$ cat src/rtl/ddr3_pkg.sv
// Shared definitions for the DDR3 frame-buffer burst schedulers (read and write side).
package ddr3_pkg;

  localparam int          BEAT_BYTES      = 8;
  localparam logic [31:0] DEF_ADDR_BASE   = 32'h0000_0000;
  localparam int          DEF_FRAME_BEATS = 76800;
  localparam int          DEF_BURST_LEN   = 64;
  localparam int          DEF_FIFO_DEPTH  = 1024;

  typedef enum logic [2:0] {
    IDLE,
    ISSUE,
    ACK,
    WAIT_DONE,
    ADVANCE
  } burst_state_t;

  // Length of the next burst: a full burst, or whatever remains of the frame.
  function automatic logic [9:0] burst_len_min(input logic [23:0] beats_left,
                                               input logic [9:0]  burst_len);
    if (beats_left < {14'd0, burst_len})
      return beats_left[9:0];
    else
      return burst_len;
  endfunction

endpackage

$ cat src/rtl/ddr3_rd_burst_ctrl.sv
// Read-side burst scheduler: walks the frame linearly and issues one read burst
// whenever the downstream FIFO has room for a full burst, wrapping at frame end.
module ddr3_rd_burst_ctrl
  import ddr3_pkg::*;
#(
  parameter logic [31:0] ADDR_BASE   = DEF_ADDR_BASE,
  parameter int          FRAME_BEATS = DEF_FRAME_BEATS,
  parameter int          BURST_LEN   = DEF_BURST_LEN,
  parameter int          FIFO_DEPTH  = DEF_FIFO_DEPTH
) (
  input  logic        ACLK,
  input  logic        ARESETN,
  input  logic        rd_en,
  input  logic        frame_restart,
  input  logic [10:0] rd_fifo_cnt,
  input  logic        RD_READY,
  input  logic        RD_DONE,
  output logic        RD_START,
  output logic [31:0] RD_ADRS,
  output logic [9:0]  RD_LEN,
  output logic        frame_done,
  output logic        busy
);

  localparam logic [23:0] FRAME_BEATS_W = 24'(FRAME_BEATS);
  localparam logic [9:0]  BURST_LEN_W   = 10'(BURST_LEN);
  localparam logic [11:0] FIFO_THRESH   = 12'(FIFO_DEPTH - BURST_LEN);
  localparam int          BEAT_SHIFT    = $clog2(BEAT_BYTES);

  burst_state_t state;
  logic [31:0]  cur_adrs;
  logic [23:0]  beats_left;
  logic         restart_pend;

  logic         fifo_room;
  logic [9:0]   next_len;
  logic [23:0]  beats_after;
  logic [31:0]  next_adrs;

  // RD_LEN is frozen for the whole burst, so the advance arithmetic can use it directly.
  assign fifo_room   = {1'b0, rd_fifo_cnt} <= FIFO_THRESH;
  assign next_len    = burst_len_min(beats_left, BURST_LEN_W);
  assign beats_after = beats_left - {14'd0, RD_LEN};
  assign next_adrs   = cur_adrs + ({22'd0, RD_LEN} << BEAT_SHIFT);

  always_ff @(posedge ACLK or negedge ARESETN) begin
    if (!ARESETN) begin
      state        <= IDLE;
      cur_adrs     <= ADDR_BASE;
      beats_left   <= FRAME_BEATS_W;
      restart_pend <= 1'b0;
      RD_START     <= 1'b0;
      RD_ADRS      <= ADDR_BASE;
      RD_LEN       <= BURST_LEN_W;
      frame_done   <= 1'b0;
      busy         <= 1'b0;
    end else begin
      RD_START   <= 1'b0;
      frame_done <= 1'b0;
      if (frame_restart)
        restart_pend <= 1'b1;

      case (state)
        IDLE: begin
          if (restart_pend) begin
            cur_adrs     <= ADDR_BASE;
            beats_left   <= FRAME_BEATS_W;
            restart_pend <= frame_restart;
          end else if (rd_en && RD_READY && fifo_room) begin
            RD_ADRS  <= cur_adrs;
            RD_LEN   <= next_len;
            RD_START <= 1'b1;
            busy     <= 1'b1;
            state    <= ISSUE;
          end
        end

        ISSUE: state <= ACK;

        // The master signals acceptance by leaving its idle state.
        ACK: begin
          if (!RD_READY)
            state <= WAIT_DONE;
        end

        WAIT_DONE: begin
          if (RD_DONE)
            state <= ADVANCE;
        end

        ADVANCE: begin
          if (beats_after == 24'd0) begin
            frame_done <= 1'b1;
            cur_adrs   <= ADDR_BASE;
            beats_left <= FRAME_BEATS_W;
          end else begin
            cur_adrs   <= next_adrs;
            beats_left <= beats_after;
          end
          busy  <= 1'b0;
          state <= IDLE;
        end

        default: state <= IDLE;
      endcase
    end
  end

endmodule

$ cat config.mk
export PLATFORM = ihp-sg13g2
export DESIGN_NAME = ddr3_rd_burst_ctrl
export DESIGN_NICKNAME = d
export VERILOG_FILES = /design/src/rtl/ddr3_pkg.sv /design/src/rtl/ddr3_rd_burst_ctrl.sv
export SDC_FILE = /design/constraint.sdc
export NUM_CORES = 1
export LEC_CHECK = 0
export ABC_AREA = 1
export BUFFER_PORTS_ARGS = -buffer_cell sg13g2_buf_2
export CORE_MARGIN = 20
export CORE_UTILIZATION = 58
export DETAILED_ROUTE_END_ITERATION = 10
export MAX_ROUTING_LAYER = Metal4
export PLACE_DENSITY = 0.9
export RECOVER_POWER = 25
export SYNTH_ARGS = -nofsm -noshare
export SYNTH_HDL_FRONTEND = slang
export SYNTH_SLANG_ARGS = --single-unit
$ cat constraint.sdc
create_clock -name ACLK -period 2.25 [get_ports ACLK]
set_clock_uncertainty 0.05 [all_clocks]
set_input_delay 0.675 -clock ACLK [delete_from_list [all_inputs] [get_ports ACLK]]
set_output_delay 0.675 -clock ACLK [all_outputs]
set_load 0.01 [all_outputs]
# After elaboration in Yosys (flattened, before gate mapping)
# Index checks and enable logic that the tools add are counted.
dict set report word_totals {
  reg_bits 105
  inputBits 17
  output_inout_bits 45
}
dict set report classes {
  n_addsub 2
  magnitude_cmp 2
  eq_ne 9
  mux 23
  n_bitwise 1
  reduce_logical 9
}
# op count
set ops {}
lappend ops {{$mux 32} 2}
lappend ops {{$pmux 32 s2} 1}
lappend ops {{$mux 24} 2}
lappend ops {{$pmux 24 s2} 1}
lappend ops {{$add 32x13->32} 1}
lappend ops {{$logic_not 24->1} 1}
lappend ops {{$lt 24x7->1 const B} 1}
lappend ops {{$sub 24x10->24} 1}
lappend ops {{$mux 3} 4}
lappend ops {{$pmux 3 s4} 1}
lappend ops {{$le 11x10->1 const B} 1}
lappend ops {{$mux 1} 10}
lappend ops {{$mux 10} 1}
lappend ops {{$ne 2x2->1 const B} 5}
lappend ops {{$eq 3x2->1 const B} 2}
lappend ops {{$reduce_and 3->1} 2}
lappend ops {{$reduce_and 4->1} 1}
lappend ops {{$eq 3x1->1 const B} 1}
lappend ops {{$eq 3x3->1 const B} 1}
lappend ops {{$logic_not 3->1} 1}
lappend ops {{$logic_and 1x1->1} 2}
lappend ops {{$pmux 1 s2} 1}
lappend ops {{$reduce_and 2->1} 1}
lappend ops {{$reduce_bool 2->1} 1}
lappend ops {{$not 1->1} 1}

# Depth between registers and ports, before layout
# Gate-level depths: netlist of run 1.
dict set report depth {
  ltp_word 5
  depth_mapped 20
}

# Worst setup path before layout of run 1
# Ideal clock, no wire load.
dict set report synth_timing {
  path_kind {input to register}
  startpoint {input port rd_fifo_cnt[2]}
  endpoint {register RD_ADRS[23]}
  setup_time_ns 0.122
  arrival_time_ns 1.796
  t_required_ns 2.078
  slack_ns 0.282
  stages 8
  path_cell_list {nor4_1 a21o_1 nand4_1 nand2b_1 nor2_1 buf_1 buf_1 mux2_1}
}
dict set report synth_between {
  elab_chain_len 3
}
# element line
set synth_lines {}
lappend synth_lines {{from (decl)} ddr3_rd_burst_ctrl.sv:15} ;# input logic [10:0] rd_fifo_cnt,
lappend synth_lines {{$le 11x10->1} ddr3_rd_burst_ctrl.sv:41} ;# assign fifo_room = {1'b0, rd_fifo_cnt} <= FIFO_THRESH;
lappend synth_lines {{$logic_and 1x1->1} ddr3_rd_burst_ctrl.sv:69} ;# end else if (rd_en && RD_READY && fifo_room) begin
lappend synth_lines {{$reduce_and 3->1 (no source line)} -}
lappend synth_lines {{to (signal assigned)} ddr3_rd_burst_ctrl.sv:70} ;# RD_ADRS <= cur_adrs;
lappend synth_lines {{to (decl)} ddr3_rd_burst_ctrl.sv:19} ;# output logic [31:0] RD_ADRS,
# Every way passes these cells.
# A chain may end at the register's enable or synchronous reset.

# Worst setup path in the final report of run 1
dict set report layout_timing {
  startpoint {register RD_LEN[0]}
  endpoint {register cur_adrs[7]}
}
dict set report layout_between {
  elab_chain_len 4
  elab_cells_between_ends 5
}
# element line
set layout_lines {}
lappend layout_lines {{from (decl)} ddr3_rd_burst_ctrl.sv:20} ;# output logic [9:0] RD_LEN,
lappend layout_lines {{from (signal assigned)} ddr3_rd_burst_ctrl.sv:71} ;# RD_LEN <= next_len;
lappend layout_lines {{$sub 24x10->24} ddr3_rd_burst_ctrl.sv:43} ;# assign beats_after = beats_left - {14'd0, RD_LEN};
lappend layout_lines {{$logic_not 24->1} ddr3_rd_burst_ctrl.sv:92} ;# if (beats_after == 24'd0) begin
lappend layout_lines {{$mux 32 *} ddr3_rd_burst_ctrl.sv:92}
lappend layout_lines {{$pmux 32 s2 *} ddr3_rd_burst_ctrl.sv:63} ;# case (state)
lappend layout_lines {{to (signal assigned)} ddr3_rd_burst_ctrl.sv:97} ;# cur_adrs <= next_adrs;
lappend layout_lines {{to (decl)} ddr3_rd_burst_ctrl.sv:31} ;# logic [31:0] cur_adrs;
# Mark *: on every way between the ends. The rest lies on a longest branch, timed or not.

==> results of run 1 <==
-- sequential cells by signal (all words and copies together) (netlist names) --
register / count
cur_adrs: 29
beats_left: 24
state: 3
busy: 1
frame_done: 1
RD_LEN: 7
RD_ADRS: 29
restart_pend: 1
RD_START: 1
-- metrics by stage --
step	instance area, um2	utilization	power (uW)	setup WS [ns]	hold WS, ns
2_1_floorplan	9030	-	3340	0.282	0.228
3_3_place_gp	9690	0.645	3660	0.110	0.238
3_5_place_dp	9690	0.645	3710	0.00173	0.245
4_1_cts	10100	0.671	4640	0.108	0.257
5_1_grt	10100	0.673	4800	-0.0456	0.271
6_report	10100	0.673	4620	0.146	0.257
-- kinds of logic after synthesis --
group           count (synthesis)
simple gates                  240
mux                             6
other cells                     1
compound gates                102
buf+inv                        96
xor+xnor                       35
flops                          96
-- synthesized netlist by cell type (all sizes together) --
| master | number | share of area |
|---|---|---|
| a21o | 4 | 0.0056 |
| a21oi | 56 | 0.069 |
| a22oi | 1 | 0.0012 |
| and2 | 5 | 0.0050 |
| and3 | 1 | 0.0014 |
| buf | 27 | 0.026 |
| dfrbpq | 96 | 0.52 |
| inv | 69 | 0.043 |
| mux2 | 6 | 0.012 |
| nand2 | 106 | 0.090 |
| nand2b | 7 | 0.0077 |
| nand3 | 32 | 0.032 |
| nand3b | 1 | 0.0014 |
| nand4 | 8 | 0.0097 |
| nor2 | 57 | 0.047 |
| nor2b | 4 | 0.0040 |
| nor3 | 12 | 0.015 |
| nor4 | 6 | 0.0073 |
| o21ai | 41 | 0.041 |
| or2 | 1 | 0.0010 |
| tielo | 1 | 0.00081 |
| xnor2 | 28 | 0.045 |
| xor2 | 7 | 0.011 |
-- power by group --
group	switching (uW)	internal, uW
registers	116	2700
clock network	396	536
logic	560	316
total	1070	3550
-- path summary, 6_finish.rpt --
check                               end  cells past startpoint  slack, ns  startpoint
setup / recovery            cur_adrs[7]                     17       0.15   RD_LEN[0]
hold / removal               RD_ADRS[3]                      2       0.26  RD_ADRS[3]
setup reg to reg            cur_adrs[7]                     17       0.15   RD_LEN[0]
hold reg to reg              RD_ADRS[3]                      2       0.26  RD_ADRS[3]
max in group asynchronous  cur_adrs[10]                      3       1.08     ARESETN
min in group asynchronous   RD_ADRS[19]                      2       0.70     ARESETN
-- area by class of cell --
cell class | instances | area (um2) | share of cell area
Clock buffer | 17 | 392 | 0.0387
Inverter | 69 | 383 | 0.0378
Multi-Input combinational cell | 383 | 3670 | 0.362
Sequential cell | 96 | 4700 | 0.465
Tie cell | 6 | 43.5 | 0.00430
Timing Repair Buffer | 110 | 931 | 0.0920
-- per-layer routing --
metal / routed length (um) / global-route usage / vias to the layer above
Metal5: 0 / - / -
Metal2: 8880 / 0.227 / 1918
Metal1: - / - / 2133
Metal4: 838 / 0.00289 / 0
Metal3: 6750 / 0.125 / 151
-- what timing repair did --
action / 4_1_cts / 5_1_grt
setup endpoints to repair: 0 / 15
setup buffers: 0 / 4
resized for setup: 0 / 3
-- worst register-to-register path: cells and delay by family (launching register included) --
kind,cells,stage delay [ns]
AO/OA/AOI/OAI,1,0.11
buffers and inverters,3,0.39
flip-flops,1,0.23
AND/OR/NAND/NOR,12,1.09
XOR/XNOR,1,0.12
==> results by group, run 1 <==
Layout
  – Antenna diodes: 0
  – Fill cells: between 600 and 700
  – Most frequent cells in the layout: nand2_1 (96), dfrbpq_1 (95), inv_1 (67)
  – Ratio of cells with drive above 1 in the final layout: 0.176
  – Layout area overhead: 12.5%
  – Final #Nets: 700
  – Non-Filler Instances: 681
  – Most common library cell in the layout ignoring fill and taps: nand2_1

Yosys
  – Mean Syn Cell Area: 15.6 um2
  – Post-synthesis compound-gate area fraction: 0.117
  – Area of the mapped netlist: approximately 0.009 mm2
  – Post-synthesis share of cell area spent on and, or, nand and nor gates: 0.222
  – Count of distinct cell types in the synthesized netlist: 32
  – Synthesis Warnings: 1
  – Cells after synthesis: 576
  – Seq cells post-synth: 96
  – XOR/XNOR Fraction of Synth Area: 0.0565
  – Dominant combinational cell family by area after synthesis: simple AND/OR/NAND/NOR gates
  – Register area share after synthesis: 0.523
  – Post-synthesis mux area share: 0.0121

Die
  – CORE AREA: between 0.015 and 0.02 mm2
  – Count of standard-cell rows: 32
  – Starting density of the core: 0.598
  – Die Span Y: 165 um
  – Die Footprint: 0.0271 mm2
  – Count of pins on the block boundary: 62
  – Horiz. Die Dim: 165 um
  – Number of tap instances: 0

GRT
  – Maximum number of pins on one net before global-route repair: 17
  – Initial antenna violation count: 0
  – Vias in the first global route: 4215
  – Overall routing resource usage: 0.119
  – Global-route wire length before repair: 26600 um
  – GRT overflow: 0

Clock tree
  – CTS tree: built
  – Clock net sink count: 96
  – Clock Root Buffer: buf_4
  – Clock slew seen by the registers of the worst setup and hold paths: around 0.040 ns
  – Worst-skew pair later-pin latency: 0.34 ns
  – Count of hold-fix buffers inserted at cts: 0
  – Maximum clock path buffer count: 2
  – Number of clock buffers inserted by TritonCTS: 17
  – CTS H-tree lvls: 4

Timing
  – Fraction of the cycle the final worst path needs: 0.935
  – Setup-violating endpoint count in the final report: 0
  – Summed negative setup slack over all endpoints: 0 ns
  – Transition time at the pin with the least slew margin: 0.447 ns
  – Final min period: 2.10 ns
  – Setup repair after global routing missed its margin: true
  – Final hold viol count: 0
  – Upper clock frequency limit: 0.475 GHz
  – Number of max-slew violations in the final report: 0
  – Relative slew slack: 0.822
  – Max-fanout violation count: 1

Routing
  – DRT Wirelength: 16500 um
  – Pre-antenna DRT Iters: 4
  – Average wire per cell in the routed design: 24.2 um
  – Antenna-violating nets left: 0
  – Drt first-iter violations: between 200 and 250
  – DRC violations left: 0
  – DR vias/cell: 6.17
  – Routed vias: about 4.2k

Job
  – Count of maximum capacitance violations: 0

Critical path
  – Highest fanout seen on the critical path: 8
  – Cell with the largest stage delay on the worst path: dfrbpq_1
  – Library cell appearing most often on the critical path: nand3_1
  – Arrival time reported for the critical path endpoint: 2.28 ns
  – Critical Path End Type: register
  – Worst Path Required: 2.42 ns
  – Buffers plus inverters on the worst setup path: 3
  – Critical path class: reg2reg
  – Crit path cell chain: nand2_2, a21oi_2, nand2_2, nand3_1, nand3_1, nand3_1, nand3_1, nand2_2, nand4_1, buf_1, nor3_2, xnor2_1, nand2_2, buf_2, buf_1, nand3_1, nand2_1
  – Slowest cell delay on critical path: 0.23 ns
  – Element type at the critical path start: register
  – Cell family with most CP delay: simple AND/OR/NAND/NOR gates

Placement
  – Cell count after placement: 660
  – HPWL Detailed: around 13000 um
  – Final Wtd Congestion: around 0.65
  – Quantity of I/O buffers inserted on ports: 55

Power
  – Power per cell area: 457 mW/mm2
  – Peak supply drop: 0.00516 V
  – Static leakage power: around 0.38 uW

Outcome
  – Violated checks: max-fanout violations
  – Result of the run: finished with violations

Worst hold path
  – Classification of the worst-slack hold path: reg2reg
Note: power is estimated with default switching activity, not from simulation.
==> run 2: changes to the inputs <==
BUFFER_PORTS_ARGS = -buffer_cell sg13g2_buf_4   (was -buffer_cell sg13g2_buf_2)
HOLD_SLACK_MARGIN = 0.15   (was unset)
==> results by group, run 2 (synthesis gave the netlist of run 1 again) <==
Timing
  – Max-fanout violation count: 1
  – Worst hold slack across all endpoints: approximately 0.26 ns
  – Number of max-slew violations in the final report: 0
  – Upper clock frequency limit: between 0.4 and 0.5 GHz
  – Setup-violating endpoint count in the final report: 0
  – Relative slew slack: 0.819
  – Final hold viol count: 0
  – Final min period: 2.14 ns
  – Fraction of the cycle the final worst path needs: 0.953
  – Crit path setup slack, layout: 0.105 ns
  – Transition time at the pin with the least slew margin: ~0.45 ns

Placement
  – Post-placement worst setup slack: -0.0170 ns
  – Final Wtd Congestion: between 0.6 and 0.7
  – Cell count after placement: 666
  – HPWL Detailed: 12800 um
  – Quantity of I/O buffers inserted on ports: 55

Clock tree
  – Clock Root Buffer: buf_4
  – Number of clock buffers inserted by TritonCTS: 17
  – CTS tree: built
  – Clock net sink count: 96
  – Maximum clock path buffer count: 2
  – Clock slew seen by the registers of the worst setup and hold paths: 0.04 ns
  – Worst-skew pair later-pin latency: roughly 0.34 ns
  – CTS H-tree lvls: 4

Die
  – Horiz. Die Dim: 165 um
  – Starting density of the core: 0.598
  – Number of tap instances: 0
  – Count of standard-cell rows: 32
  – Die Span Y: 165 um
  – Count of pins on the block boundary: 62
  – CORE AREA: 0.0150 mm2
  – Die Footprint: 0.0271 mm2

Layout
  – Antenna diodes: 0
  – Most frequent cells in the layout: dfrbpq_1 (96), nand2_1 (94), buf_1 (71)
  – Layout area overhead: 17.9%
  – Fill cells: 659
  – Area occupied by multi-input gates: 0.00368 mm2
  – Final #Nets: 724
  – Ratio of cells with drive above 1 in the final layout: 0.176
  – Area occupied by registers: 0.00470 mm2
  – Non-Filler Instances: slightly above 700
  – Most common library cell in the layout ignoring fill and taps: dfrbpq_1
  – Largest registers: RD_ADRS (29), cur_adrs (29), beats_left (24)

Power
  – Part of the power in registers: 0.590
  – Static leakage power: 0.351 uW
  – Power per cell area: 451 mW/mm2
  – Share of power burned in the clock network: 0.196
  – Switching fraction of total power: 0.235
  – Pint: about 3700 uW
  – Combinational power share: 0.214
  – Peak supply drop: 0.00709 V
  – Switching component of the power: 1120 uW

Critical path
  – Setup crit start: RD_LEN[1]
  – Worst Path Required: between 2 and 2.5 ns
  – Arrival time reported for the critical path endpoint: 2.31 ns
  – Critical path class: reg2reg
  – Element type at the critical path start: register
  – Worst reg2reg path depth: 19
  – Worst r2r dst: cur_adrs[30]
  – Highest fanout seen on the critical path: 4
  – Launching point of the worst reg2reg path: RD_LEN[1]
  – Critical Path End Type: register
  – Worst setup slack for register-to-register paths: ~0.11 ns

GRT
  – Vias in the first global route: about 4.2k
  – Overall routing resource usage: 0.120
  – Maximum number of pins on one net before global-route repair: 17
  – GRT overflow: 0
  – Global-route wire length before repair: 26900 um
  – Initial antenna violation count: 0

Outcome
  – Violated checks: max-fanout violations
  – Result of the run: finished with violations

Routing
  – DR vias/cell: 6.29
  – DRT Wirelength: 17700 um
  – Antenna-violating nets left: 0
  – Pre-antenna DRT Iters: 5
  – Drt first-iter violations: 278
  – Average wire per cell in the routed design: 25.1 um
  – Routed vias: 4431
  – DRC violations left: 0

Worst hold path
  – Hold path startpoint: RD_ADRS[16]
  – Worst Hold Path Cells: 2
  – Classification of the worst-slack hold path: reg2reg
  – End of the worst hold path: RD_ADRS[16]

Job
  – Count of maximum capacitance violations: 0
[run 2: cell types whose count changed in the layout (fill, tap and decap cells not counted), sizes merged]
cell / delta
buf: +24
[run 2: routing by layer]
layer   part of all wire  wire length, um  track usage  vias up
Metal5                 0                0            -        -
Metal4             0.066             1170      0.00221        0
Metal3              0.40             7110        0.123      200
Metal2              0.53             9410        0.235     2045
Metal1                 -                -            -     2186
[run 2: timing repair]
item / in CTS / in global routing
endpoints found under the setup margin: 0 / 23
setup buffers: 0 / 22
gates resized for setup: 0 / 7
hold buffers: 0 / 0
[run 2: power groups by stage]
stage | Sequential (uW) | Combinational, uW | Clock, uW
2_1_floorplan | 2840 | 496 | 0
5_1_grt | 2840 | 1110 | 1010
3_3_place_gp | 2840 | 937 | 0
3_5_place_dp | 2850 | 968 | 0
4_1_cts | 2820 | 982 | 948
6_report | 2820 | 1020 | 939
[run 2: cell type report]
cell class / instances / area share
Multi-Input combinational cell: 383 / 0.347
Clock buffer: 17 / 0.0370
Sequential cell: 96 / 0.444
Timing Repair Buffer: 134 / 0.132
Inverter: 69 / 0.0361
Tie cell: 6 / 0.00411
[run 2: how the worst max path moves through the flow]
stage,to,slack [ns]
after global routing,cur_adrs[31],-0.06
after detailed placement,RD_LEN[3],-0.02
after floorplan,RD_ADRS[23],0.28
after global placement,RD_ADRS[23],0.16
final,cur_adrs[30],0.11
after CTS,cur_adrs[20],0.04
[run 2: through the flow]
step,util,total power [uW],area [um2],setup TNS [ns]
after floorplan,-,3340,9030,0
after global placement,0.667,3770,10000,0
after detailed placement,0.667,3810,10000,-0.102
after CTS,0.694,4750,10400,0
after global routing,0.705,4970,10600,-0.357
final,0.705,4790,10600,0
[run 2: critical path, cell delays in order (launching register included)]
cell      delay [ns]
dfrbpq_1        0.20
buf_2           0.11
xnor2_1         0.13
nor2_2          0.09
nand2_2         0.07
nand2_2         0.05
nand2_1         0.05
nand2b_1        0.05
nand3_1         0.09
nand2_2         0.07
and2_1          0.11
nand2b_2        0.07
nor2_2          0.10
nand2_2         0.09
nor3_2          0.14
nand2_2         0.11
nor3_2          0.16
buf_1           0.12
xnor2_1         0.09
a21oi_2         0.07
==> run 3: changes to the inputs <==
CORE_ASPECT_RATIO = 1.75   (was unset)
PLACE_DENSITY = 0.79   (was 0.9)
==> results by group, run 3 (synthesis gave the netlist of run 1 again) <==
Outcome
  – Result of the run: finished with violations
  – Violated checks: max-fanout violations

Clock tree
  – Worst-skew pair later-pin latency: approximately 0.3 ns
  – Maximum clock path buffer count: 2
  – CTS tree: built
  – Count of hold-fix buffers inserted at cts: 0
  – Number of clock buffers inserted by TritonCTS: 17
  – CTS H-tree lvls: 4
  – Clock net sink count: 96
  – Clock Root Buffer: buf_8
  – Clock slew seen by the registers of the worst setup and hold paths: approximately 0.030 ns

Die
  – Count of standard-cell rows: 42
  – Count of pins on the block boundary: 62
  – Die Footprint: 0.0275 mm2
  – Die Span Y: 205 um
  – Number of tap instances: 0
  – Horiz. Die Dim: ~130 um
  – CORE AREA: between 0.01 and 0.015 mm2
  – Starting density of the core: 0.605

Critical path
  – Worst r2r dst: cur_adrs[10]
  – Critical path class: reg2reg
  – Critical Path End Type: register
  – Launching point of the worst reg2reg path: beats_left[0]
  – Arrival time reported for the critical path endpoint: 2.17 ns
  – Worst reg2reg path depth: 16
  – Highest fanout seen on the critical path: 8
  – Worst setup slack for register-to-register paths: 0.19 ns
  – Element type at the critical path start: register
  – Worst Path Required: 2.36 ns

Power
  – Peak supply drop: 0.00467 V
  – Power per cell area: 491 mW/mm2
  – Static leakage power: 0.330 uW

Timing
  – Fraction of the cycle the final worst path needs: 0.915
  – Final min period: between 2 and 2.5 ns
  – Crit path setup slack, layout: 0.192 ns
  – Worst hold slack across all endpoints: 0.257 ns
  – Final hold viol count: 0
  – Number of max-slew violations in the final report: 0
  – Upper clock frequency limit: slightly below 0.5 GHz
  – Relative slew slack: 0.845
  – Transition time at the pin with the least slew margin: a little under 0.4 ns
  – Max-fanout violation count: 1
  – Setup-violating endpoint count in the final report: 0

Routing
  – DRT Wirelength: roughly 16000 um
  – Routed vias: 4095
  – Drt first-iter violations: 264
  – Pre-antenna DRT Iters: 4
  – DR vias/cell: 5.93
  – DRC violations left: 0
  – Average wire per cell in the routed design: 23.6 um
  – Antenna-violating nets left: 0

Layout
  – Most common library cell in the layout ignoring fill and taps: nand2_1
  – Layout area overhead: 21.1%
  – Largest registers: RD_ADRS (29), cur_adrs (29), beats_left (24)
  – Most frequent cells in the layout: nand2_1 (94), dfrbpq_1 (91), inv_1 (67)
  – Area occupied by multi-input gates: approximately 0.0037 mm2
  – Area occupied by registers: 0.00471 mm2
  – Final #Nets: 709
  – Fill cells: 649
  – Ratio of cells with drive above 1 in the final layout: 0.187
  – Antenna diodes: 0

Worst hold path
  – Worst Hold Path Cells: 2
  – Classification of the worst-slack hold path: reg2reg
  – Hold path startpoint: RD_ADRS[19]
  – End of the worst hold path: RD_ADRS[19]

Job
  – Count of maximum capacitance violations: 0

GRT
  – Vias in the first global route: 4081
  – Overall routing resource usage: 0.117
  – Global-route wire length before repair: between 20000 and 30000 um
  – GRT overflow: 0
  – Maximum number of pins on one net before global-route repair: 17
  – Initial antenna violation count: 0

Placement
  – HPWL Detailed: around 13000 um
  – Post-placement worst setup slack: 0.133 ns
  – Quantity of I/O buffers inserted on ports: 55
  – Final Wtd Congestion: 0.657
-- run 3: changes by cell type in the layout (fill, tap and decap cells not counted), moves of 3 or more --
cell / delta
buf_1: -14
buf_16: +16
buf_2: -3
buf_8: -13
dfrbpq_1: -5
dfrbpq_2: +5
-- run 3: stage by stage --
stage          utilization  cell area [um2]  std cells  total power [uW]  setup TNS [ns]
2_1_floorplan            -             9030        581              3340               0
4_1_cts              0.727            10800        682              5370               0
3_5_place_dp         0.676            10100        665              3810               0
5_1_grt              0.733            10900        690              5540         -0.0344
6_report             0.733            10900        690              5350               0
3_3_place_gp         0.676            10100        665              3780               0
-- run 3: layer usage --
layer   wire (um)  global-route usage  vias up
Metal5          0                   -        -
Metal2       9730               0.243     1823
Metal4        561            0.000681        0
Metal3       6020               0.109      115
Metal1          -                   -     2157
-- run 3: critical path: stages (launching register included) --
cell and delay, ns:
dfrbpq_1 0.20, inv_4 0.04, nand2_2 0.07, a21oi_2 0.11, nand2_2 0.07, nand3_1 0.05
nand3_1 0.10, nand3_1 0.08, nand3_1 0.09, nand2_2 0.11, nand4_1 0.22, nor3_2 0.15
xnor2_1 0.16, nand2_2 0.12, nand2_2 0.11, buf_1 0.12, a21oi_2 0.06
-- run 3: worst max path at each step --
stage,from,to,slack [ns],cells past startpoint
2_1_floorplan,rd_fifo_cnt[2],RD_ADRS[23],0.28,8
6_report,beats_left[0],cur_adrs[10],0.19,16
4_1_cts,RD_LEN[0],beats_left[11],0.15,15
5_1_grt,RD_LEN[1],cur_adrs[31],-0.03,19
3_3_place_gp,rd_fifo_cnt[2],RD_ADRS[13],0.17,11
3_5_place_dp,rd_fifo_cnt[2],RD_ADRS[13],0.13,11
-- run 3: final cells by class --
type                       instances  share of cell area
multi-input combinational        383               0.338
clock buffer                      17              0.0688
tie                                6             0.00400
timing repair buffer             119               0.121
inverter                          69              0.0351
sequential                        96               0.433
-- run 3: report_power, final --
part	total [uW]	switching, uW	internal [uW]
clock	1550	484	1060
sequential	2820	119	2700
combinational	981	567	415
-- run 3: timing repair --
action / 4_1_cts / 5_1_grt
gates resized for setup: 0 / 14
setup buffers: 0 / 8
endpoints found under the setup margin: 0 / 19
